<file path="config.mk">
export PLATFORM = ihp-sg13g2
export DESIGN_NAME = mips_multicycle_controller
export DESIGN_NICKNAME = d
export VERILOG_FILES = /design/src/rtl/mips_multicycle_controller.sv
export SDC_FILE = /design/constraint.sdc
export NUM_CORES = 1
export LEC_CHECK = 0
export BUFFER_PORTS_ARGS = -buffer_cell sg13g2_buf_4
export CORE_MARGIN = 20
export CORE_UTILIZATION = 25
export DETAILED_ROUTE_END_ITERATION = 10
export GPL_TIMING_DRIVEN = 1
export PLACE_DENSITY = 0.46
export SYNTH_ARGS = -nofsm -noshare
export SYNTH_HDL_FRONTEND = slang
export SYNTH_SLANG_ARGS = --single-unit
</file>
<file path="constraint.sdc">
create_clock -name clk -period 0.85 [get_ports clk]
set_input_delay 0.0425 -clock clk [delete_from_list [all_inputs] [get_ports clk]]
set_output_delay 0.0425 -clock clk [all_outputs]
set_load 0.01 [all_outputs]
</file>
<file path="src/rtl/mips_multicycle_controller.sv">
// mips_multicycle_controller
//   Control FSM for the multi-cycle MIPS datapath. Steps each instruction
//   through fetch / decode / execute / memory / writeback states. It stalls
//   in the memory states until mem_ready. An optional watchdog aborts a
//   memory state that waits too long.
//
// Parameters
//   EXT_EN      : 1 adds bne / andi / ori to the decode; 0 makes them illegal
//   MEM_WAIT_EN : 1 memory states wait for mem_ready; 0 mem_ready treated as 1
//   TIMEOUT     : 0 no watchdog; N>0 abort a memory state after N stalled cycles
//
// Ports
//   clk, rst_n            : clock (rising edge), async active-low reset
//   op_code[5:0]          : IR[31:26]
//   mem_ready             : memory handshake for FETCH / MEMRD / MEMWR
//   mem_req, iord, mem_w  : memory request, address select, write strobe
//   ir_w, pc_w            : IR load / unconditional PC write
//   branch, branch_ne     : conditional PC write on zero / not zero
//   pc_src, alu_src_a/b   : datapath mux selects
//   alu_op, imm_zext      : ALU decoder control, immediate zero-extend
//   reg_dest, mem_to_reg  : register file write port selects
//   reg_w                 : register file write enable
//   illegal_op            : 1-cycle pulse on an unknown opcode in DECODE
//   mem_timeout           : sticky watchdog flag, cleared only by reset
//   state[3:0]            : current state encoding (debug)
module mips_multicycle_controller #(
    parameter bit          EXT_EN      = 1'b1,
    parameter bit          MEM_WAIT_EN = 1'b1,
    parameter int unsigned TIMEOUT     = 0
) (
    input  logic       clk,
    input  logic       rst_n,
    input  logic [5:0] op_code,
    input  logic       mem_ready,
    output logic       mem_req,
    output logic       iord,
    output logic       mem_w,
    output logic       ir_w,
    output logic       pc_w,
    output logic       branch,
    output logic       branch_ne,
    output logic [1:0] pc_src,
    output logic       alu_src_a,
    output logic [1:0] alu_src_b,
    output logic [1:0] alu_op,
    output logic       imm_zext,
    output logic       reg_dest,
    output logic       mem_to_reg,
    output logic       reg_w,
    output logic       illegal_op,
    output logic       mem_timeout,
    output logic [3:0] state
);

    typedef enum logic [3:0] {
        S_FETCH  = 4'd0,
        S_DECODE = 4'd1,
        S_MEMADR = 4'd2,
        S_MEMRD  = 4'd3,
        S_MEMWB  = 4'd4,
        S_MEMWR  = 4'd5,
        S_EXEC   = 4'd6,
        S_ALUWB  = 4'd7,
        S_BRANCH = 4'd8,
        S_IMMEX  = 4'd9,
        S_IMMWB  = 4'd10,
        S_JUMP   = 4'd11
    } state_t;

    localparam int unsigned   CW       = (TIMEOUT > 0) ? $clog2(TIMEOUT + 1) : 1;
    localparam logic [CW-1:0] TO_LIMIT = CW'(TIMEOUT);
    localparam bit            WD_ON    = (TIMEOUT > 0);

    state_t        state_q, state_d;
    logic [CW-1:0] cnt_q, cnt_d;
    logic          tmo_q, tmo_d;

    // Opcode decode; the extended opcodes vanish when EXT_EN=0
    logic op_lw, op_sw, op_r, op_beq, op_bne, op_addi, op_andi, op_ori, op_j, op_logic;
    always_comb begin
        op_lw    = (op_code == 6'b100011);
        op_sw    = (op_code == 6'b101011);
        op_r     = (op_code == 6'b000000);
        op_beq   = (op_code == 6'b000100);
        op_bne   = EXT_EN && (op_code == 6'b000101);
        op_addi  = (op_code == 6'b001000);
        op_andi  = EXT_EN && (op_code == 6'b001100);
        op_ori   = EXT_EN && (op_code == 6'b001101);
        op_j     = (op_code == 6'b000010);
        op_logic = op_andi || op_ori;
    end

    logic rdy, mem_state, expire;

    always_comb begin
        rdy       = MEM_WAIT_EN ? mem_ready : 1'b1;
        mem_state = (state_q == S_FETCH) || (state_q == S_MEMRD) || (state_q == S_MEMWR);
        // mem_ready on the expiry cycle takes priority over the watchdog
        expire    = WD_ON && mem_state && !rdy && ((cnt_q + CW'(1)) == TO_LIMIT);
        // Counter only runs while stalled in a memory state, so any state change clears it
        cnt_d     = (WD_ON && mem_state && !rdy && !expire) ? cnt_q + CW'(1) : '0;
        tmo_d     = tmo_q || expire;

        state_d = S_FETCH;
        case (state_q)
            S_FETCH:  state_d = expire ? S_FETCH : (rdy ? S_DECODE : S_FETCH);
            S_DECODE: begin
                if (op_lw || op_sw)           state_d = S_MEMADR;
                else if (op_r)                state_d = S_EXEC;
                else if (op_beq || op_bne)    state_d = S_BRANCH;
                else if (op_addi || op_logic) state_d = S_IMMEX;
                else if (op_j)                state_d = S_JUMP;
                else                          state_d = S_FETCH;
            end
            S_MEMADR: state_d = op_sw ? S_MEMWR : S_MEMRD;
            S_MEMRD:  state_d = expire ? S_FETCH : (rdy ? S_MEMWB : S_MEMRD);
            S_MEMWB:  state_d = S_FETCH;
            S_MEMWR:  state_d = (expire || rdy) ? S_FETCH : S_MEMWR;
            S_EXEC:   state_d = S_ALUWB;
            S_ALUWB:  state_d = S_FETCH;
            S_BRANCH: state_d = S_FETCH;
            S_IMMEX:  state_d = S_IMMWB;
            S_IMMWB:  state_d = S_FETCH;
            S_JUMP:   state_d = S_FETCH;
            default:  state_d = S_FETCH;
        endcase
    end

    always_ff @(posedge clk or negedge rst_n) begin
        if (!rst_n) begin
            state_q <= S_FETCH;
            cnt_q   <= '0;
            tmo_q   <= 1'b0;
        end else begin
            state_q <= state_d;
            cnt_q   <= cnt_d;
            tmo_q   <= tmo_d;
        end
    end

    // Output decode of the state register. rst_n gates everything so nothing
    // is requested while reset is held.
    always_comb begin
        mem_req    = 1'b0;
        iord       = 1'b0;
        mem_w      = 1'b0;
        ir_w       = 1'b0;
        pc_w       = 1'b0;
        branch     = 1'b0;
        branch_ne  = 1'b0;
        pc_src     = 2'b00;
        alu_src_a  = 1'b0;
        alu_src_b  = 2'b00;
        alu_op     = 2'b00;
        imm_zext   = 1'b0;
        reg_dest   = 1'b0;
        mem_to_reg = 1'b0;
        reg_w      = 1'b0;
        illegal_op = 1'b0;
        if (rst_n) begin
            case (state_q)
                S_FETCH: begin
                    mem_req   = 1'b1;
                    alu_src_b = 2'b01;
                    ir_w      = rdy;
                    pc_w      = rdy;
                end
                S_DECODE: begin
                    alu_src_b  = 2'b11;
                    illegal_op = !(op_lw || op_sw || op_r || op_beq || op_bne ||
                                   op_addi || op_logic || op_j);
                end
                S_MEMADR: begin
                    alu_src_a = 1'b1;
                    alu_src_b = 2'b10;
                end
                S_MEMRD: begin
                    mem_req = 1'b1;
                    iord    = 1'b1;
                end
                S_MEMWB: begin
                    reg_w      = 1'b1;
                    mem_to_reg = 1'b1;
                end
                S_MEMWR: begin
                    mem_req = 1'b1;
                    iord    = 1'b1;
                    mem_w   = 1'b1;
                end
                S_EXEC: begin
                    alu_src_a = 1'b1;
                    alu_op    = 2'b10;
                end
                S_ALUWB: begin
                    reg_w    = 1'b1;
                    reg_dest = 1'b1;
                end
                S_BRANCH: begin
                    alu_src_a = 1'b1;
                    alu_op    = 2'b01;
                    pc_src    = 2'b01;
                    branch    = op_beq;
                    branch_ne = op_bne;
                end
                S_IMMEX: begin
                    alu_src_a = 1'b1;
                    alu_src_b = 2'b10;
                    alu_op    = op_logic ? 2'b11 : 2'b00;
                    imm_zext  = op_logic;
                end
                S_IMMWB: begin
                    reg_w    = 1'b1;
                    imm_zext = op_logic;
                end
                S_JUMP: begin
                    pc_src = 2'b10;
                    pc_w   = 1'b1;
                end
                default: ;
            endcase
        end
    end

    assign state       = state_q;
    assign mem_timeout = tmo_q;

endmodule

</file>
==> impl_metrics.env, run 1 <==
export IMPL_swShare=0.361
export IMPL_diodes=0
export IMPL_rows=17
export IMPL_regArea_sq_um=203
export IMPL_p_comb_frac=0.688
export IMPL_peakVddDrop_uv=12300
export IMPL_min_delay_start="op_code[4]"
export IMPL_cts_sinks=4
export IMPL_drtPass1Iterations=4
export IMPL_dieArea_sq_um=12100
export IMPL_cts_max_level=1
export IMPL_multi_input_area_sq_um=983
export IMPL_dp_slack_ns=-0.00306
export IMPL_fillCellCount=297
export IMPL_finClkSkew_ns=0.00289
export IMPL_p_clk_frac=0.101
export IMPL_cp_arrival_ns=0.98
export IMPL_ant_nets=0
export IMPL_most_common_layout_cells="buf_4, buf_1, o21ai_1, buf_2, nor2_1"
export IMPL_yosys_warnings=1
export IMPL_cap_violations=0
export IMPL_nets=191
export IMPL_fin_ws_ns=-0.174
export IMPL_root_buffer="buf_4"
export IMPL_setup_violations_final=22
export IMPL_ios=33
export IMPL_wl_per_cell_um=22.7
export IMPL_cp_slowest_cell="dfrbpq_2"
export IMPL_end_kind="output port"
export IMPL_clock_tree_buffer_depth=2
export IMPL_areaGrowthSynthToFinish_pct=79.0
export IMPL_grtUsageTotal=0.0456
export IMPL_p_int_mw=1.18
export IMPL_path_clk_slew_ns=0.03
export IMPL_grt_pass1_vias=1011
export IMPL_place_hpwl_um=3210
export IMPL_largest_reg_flops=4
export IMPL_slew_violations=0
export IMPL_critPathTopFamily="simple AND/OR/NAND/NOR gates"
export IMPL_worstSetupPathType="flop to output port"
export IMPL_grt_max_degree=9
export IMPL_finalCritPeriodShare=1.20
export IMPL_worst_path_max_fanout=3
export IMPL_ctsHoldBuffers=0
export IMPL_wl_um=4090
export IMPL_cts_tree="built"
export IMPL_cts_buffers=3
export IMPL_drt_iter0_drc=23
export IMPL_syn_nets=121
export IMPL_max_freq_ghz=0.977
export IMPL_taps=0
export IMPL_antenna_found_initial=0
export IMPL_routed_via_density=5.39
export IMPL_rsz0062_at_grt="true"
export IMPL_drcViolationCount=0
export IMPL_final_hold_violation_count=0
export IMPL_portBuffers=31
export IMPL_yosysUniqueCellTypes=30
export IMPL_ys_flop_type="dfrbpq_1"
export IMPL_core_sq_um=4470
export IMPL_p_leak_nw=158
export IMPL_holdWs_ns=0.151
export IMPL_vias=971
export IMPL_die_h_um=110
export IMPL_netlist_area_sq_um=1220
export IMPL_grt_pass1_wl_um=6160
export IMPL_r2r_start="state[2]$_DFF_PN0_"
export IMPL_setup_tns_ns=-2.26
export IMPL_crit_start="state[2]$_DFF_PN0_"
export IMPL_syn_inst=112
export IMPL_tightest_slew_ns=0.221
export IMPL_synth_seq_cells=4
export IMPL_power_switching_mw=0.668
export IMPL_die_width_um=110
export IMPL_outcome="finished, violations left"
export IMPL_overflow=0
export IMPL_min_path_type="primary input to flop"
export IMPL_period_needed_ns=1.02
export IMPL_violations="negative setup slack"
export IMPL_p_seq_frac=0.210
export IMPL_clkLatencyLatePin_ns=0.16
export IMPL_yosysSeqAreaShare=0.161
export IMPL_required_ns=0.81
export IMPL_powerDensity_nw_per_um2=850
export IMPL_syn_area_per_cell_sq_um=10.9
export IMPL_place_gp_congestion=0.505
export IMPL_start_util=0.272
export IMPL_drive_gt1_frac=0.433
export IMPL_start_kind="flop"
export IMPL_drv_fanout=0
export IMPL_crit_buf_inv=1
export IMPL_layout_commonest_cell="buf_4"
export IMPL_slew_headroom=0.912
export IMPL_crit_chain="nand3b_1 -> nor4_2 -> nand2_1 -> o21ai_1 -> buf_4"
export IMPL_cpPeakStageDelay_ns=0.19
==> cells in the mapped netlist, types with 4 or more instances <==
cell type / n / area share
nor2_1: 14 / 0.083
nor2b_1: 12 / 0.089
o21ai_1: 11 / 0.082
a21oi_1: 8 / 0.060
nor3_1: 7 / 0.052
nand2_1: 6 / 0.036
nand3_1: 6 / 0.045
inv_1: 5 / 0.022
buf_2: 4 / 0.030
dfrbpq_1: 4 / 0.16
nand2b_1: 4 / 0.030
==> area by class of cell <==
type	count	share of cell area
clock buffers	3	0.0200
repair buffers	74	0.420
tie cells	1	0.00333
multi-input cells	93	0.451
flip-flops and latches	4	0.0933
inverters	5	0.0125
==> layer usage <==
layer	global-route usage	wire length, um	up-vias
Metal5	0	0	-
Metal4	0.00118	61	0
Metal1	-	-	525
Metal2	0.113	2240	437
Metal3	0.0736	1790	9
==> power by group through the flow <==
stage / clock network (mW) / registers [mW] / logic [mW]
after floorplan: 0 / 0.360 / 0.527
after global placement: 0 / 0.369 / 0.992
after detailed placement: 0 / 0.373 / 0.982
after CTS: 0.191 / 0.382 / 1.19
after global routing: 0.204 / 0.394 / 1.37
final: 0.188 / 0.390 / 1.27
==> timing repair <==
action,4_1_cts,5_1_grt
endpoints found under the setup margin,20,22
gates resized for setup,26,15
setup buffers,13,2
pin swaps,10,8
==> kinds of logic after synthesis <==
kind of cell,share of synthesized area
AOI/OAI and AO/OA,0.195
other,0.00596
and+or+nand+nor,0.525
DFF,0.161
xor gates and xnor gates,0.0119
buffers and inverters,0.101
==> final timing paths <==
path / end / slack, ns / cells past startpoint
max in group asynchronous: state[0]$_DFF_PN0_ / 0.61 / 2
worst max-delay path: alu_op[1] / -0.17 / 5
worst max register to register: state[0]$_DFF_PN0_ / -0.05 / 7
min in group asynchronous: state[2]$_DFF_PN0_ / 0.19 / 2
worst min-delay path: state[1]$_DFF_PN0_ / 0.15 / 4
worst min register to register: state[2]$_DFF_PN0_ / 0.43 / 2
==> metrics by stage <==
| stage | cell area, sq um | total power, mW | utilization | std cells |
|---|---|---|---|---|
| final | 2180 | 1.85 | 0.487 | 180 |
| after global routing | 2180 | 1.97 | 0.487 | 180 |
| after CTS | 2100 | 1.76 | 0.469 | 181 |
| after detailed placement | 1840 | 1.35 | 0.411 | 165 |
| after global placement | 1840 | 1.36 | 0.411 | 165 |
| after floorplan | 1220 | 0.888 | - | 112 |
==> worst min-delay path, cell delays in order <==
cell and delay, ns:
buf_4 0.07, nor2_1 0.05, nand3_1 0.05, nand3_1 0.06
Power figures use the tool's default switching activity.
==> run 2, diff against run 1 <==
REMOVE_ABC_BUFFERS = 1   (was not set)
TNS_END_PERCENT = 30   (was not set)
==> run 2 against run 1 <==
Effect of this change:
- the flow still finishes with violations (negative setup slack)
- cell count is 3.9% lower
- die area stayed put
- global-route usage is 0.13 points lower
- flip-flop and latch count stayed put
- maximum frequency is 1.5% lower
- register-to-register slack better by 0.07 ns
- sequential power hardly changed
- sequential share of layout area is 0.17 points lower
- clock skew is 0.0016 ns lower
- utilization is 0.89 points higher
- combinational power hardly changed
- setup slack worse by 0.016 ns
==> impl_metrics.env, run 2 (same netlist as run 1, synthesis figures left out) <==
export IMPL_outcome="finished, violations left"
export IMPL_violations="negative setup slack"
export IMPL_cts_sinks=4
export IMPL_crit_start="state[2]$_DFF_PN0_"
export IMPL_finClkSkew_ns=0.00131
export IMPL_power_switching_mw=0.638
export IMPL_start_util=0.272
export IMPL_place_area_sq_um=1880
export IMPL_cts_buffers=3
export IMPL_die_h_um=110
export IMPL_start_kind="flop"
export IMPL_path_clk_slew_ns=0.03
export IMPL_diodes=0
export IMPL_tightest_slew_ns=0.191
export IMPL_largest_reg_flops=4
export IMPL_final_hold_violation_count=0
export IMPL_wl_metal3_um=1660
export IMPL_drt_iter0_drc=48
export IMPL_finalCritPeriodShare=1.22
export IMPL_place_hpwl_um=3170
export IMPL_most_common_layout_cells="buf_4, buf_1, buf_8"
export IMPL_rows=17
export IMPL_cp_arrival_ns=1.00
export IMPL_fin_ws_ns=-0.189
export IMPL_drv_fanout=0
export IMPL_worstSetupPathType="flop to output port"
export IMPL_regArea_sq_um=203
export IMPL_nets=184
export IMPL_clock_tree_buffer_depth=2
export IMPL_drcViolationCount=0
export IMPL_wl_um=3770
export IMPL_crit_buf_inv=1
export IMPL_crit_chain="nand3b_1 -> nor4_2 -> nand2_1 -> o21ai_1 -> buf_4"
export IMPL_place_gp_congestion=0.537
export IMPL_clkLatencyLatePin_ns=0.15
export IMPL_grt_max_degree=9
export IMPL_cp_slowest_cell="dfrbpq_2"
export IMPL_core_sq_um=4470
export IMPL_vias=933
export IMPL_required_ns=0.81
export IMPL_fillCellCount=291
export IMPL_cap_violations=0
export IMPL_wl_metal4_um=0
export IMPL_taps=0
export IMPL_p_seq_frac=0.217
export IMPL_antenna_found_initial=0
export IMPL_grt_pass1_wl_um=6180
export IMPL_drtPass1Iterations=3
export IMPL_period_needed_ns=1.04
export IMPL_slew_violations=0
export IMPL_drive_gt1_frac=0.468
export IMPL_min_delay_start="op_code[4]"
export IMPL_ant_nets=0
export IMPL_cts_max_level=1
export IMPL_multi_input_area_sq_um=1010
export IMPL_p_comb_frac=0.685
export IMPL_r2r_start="state[0]$_DFF_PN0_"
export IMPL_p_int_mw=1.17
export IMPL_slew_headroom=0.924
export IMPL_metal2_length_um=2100
export IMPL_holdWs_ns=0.157
export IMPL_r2r_cells=4
export IMPL_rsz0062_at_grt="true"
export IMPL_grt_pass1_vias=986
export IMPL_dp_slack_ns=-0.0440
export IMPL_critPathTopFamily="simple AND/OR/NAND/NOR gates"
export IMPL_p_leak_nw=159
export IMPL_ios=33
export IMPL_die_width_um=110
export IMPL_overflow=0
export IMPL_portBuffers=31
export IMPL_min_path_type="primary input to flop"
export IMPL_root_buffer="buf_4"
export IMPL_powerDensity_nw_per_um2=814
export IMPL_cpPeakStageDelay_ns=0.18
export IMPL_cts_tree="built"
export IMPL_peakVddDrop_uv=6660
export IMPL_reg2reg_setup_slack_ns=0.02
export IMPL_routed_via_density=5.39
export IMPL_crit_cells=5
export IMPL_areaGrowthSynthToFinish_pct=82.3
export IMPL_layout_commonest_cell="buf_4"
export IMPL_setup_violations_final=19
export IMPL_end_kind="output port"
export IMPL_max_freq_ghz=0.962
export IMPL_wl_per_cell_um=21.8
export IMPL_swShare=0.353
export IMPL_final_area_sq_um=2220
export IMPL_dieArea_sq_um=12100
export IMPL_p_clk_frac=0.098
export IMPL_cp_endpoint="alu_op[1]"
export IMPL_reg2reg_to="state[0]$_DFF_PN0_"
export IMPL_grtUsageTotal=0.0444
export IMPL_worst_path_max_fanout=2
run 2: cell count changes in the layout (fill, tap and decap cells not counted), sizes merged:
cell,delta
buf,-7
run 2: worst min path at each step:
stage | end | slack, ns | cells after the start
2_1_floorplan | branch_ne | 0.11 | 1
3_3_place_gp | branch_ne | 0.31 | 4
3_5_place_dp | state[2]$_DFF_PN0_ | 0.31 | 4
4_1_cts | state[2]$_DFF_PN0_ | 0.15 | 4
5_1_grt | state[1]$_DFF_PN0_ | 0.18 | 4
6_report | state[1]$_DFF_PN0_ | 0.16 | 4
run 2: metrics by stage:
step,TNS (ns),utilization,instances,total power [mW]
2_1_floorplan,-0.457,-,103,0.809
3_3_place_gp,-0.166,0.420,167,1.41
6_report,-2.04,0.496,173,1.81
3_5_place_dp,-0.169,0.420,167,1.40
5_1_grt,-3.22,0.496,173,1.93
4_1_cts,-1.98,0.460,171,1.74
run 2: timing repair:
item,4_1_cts,5_1_grt
gates resized for setup,26,22
setup endpoints to repair,22,22
setup buffers,1,2
pin swaps,5,8
hold buffers,0,0
run 2: power groups by stage:
| stage | clock network, mW | registers (mW) | logic (mW) |
|---|---|---|---|
| detailed placement | 0 | 0.377 | 1.02 |
| global route | 0.191 | 0.400 | 1.34 |
| floorplan | 0 | 0.438 | 0.372 |
| global placement | 0 | 0.374 | 1.03 |
| finish | 0.176 | 0.393 | 1.24 |
| CTS | 0.179 | 0.392 | 1.17 |
run 2: worst register-to-register path: stages (launching register included):
cell and delay [ns]:
dfrbpq_2 0.24, nand2b_2 0.15, nor4_2 0.15, o21ai_1 0.11
o21ai_1 0.05
run 2: final cells by class:
| cell class | instances | share of cell area |
|---|---|---|
| tie | 1 | 0.00327 |
| inverter | 5 | 0.0147 |
| timing repair buffer | 67 | 0.418 |
| clock buffer | 3 | 0.0196 |
| multi-input combinational | 93 | 0.453 |
| sequential | 4 | 0.0916 |
run 2: per-layer routing:
metal	GRT usage	vias to the layer above	share of wire
Metal4	0	0	0
Metal3	0.0730	0	0.44
Metal2	0.109	424	0.56
Metal1	-	509	-
Metal5	0	-	0
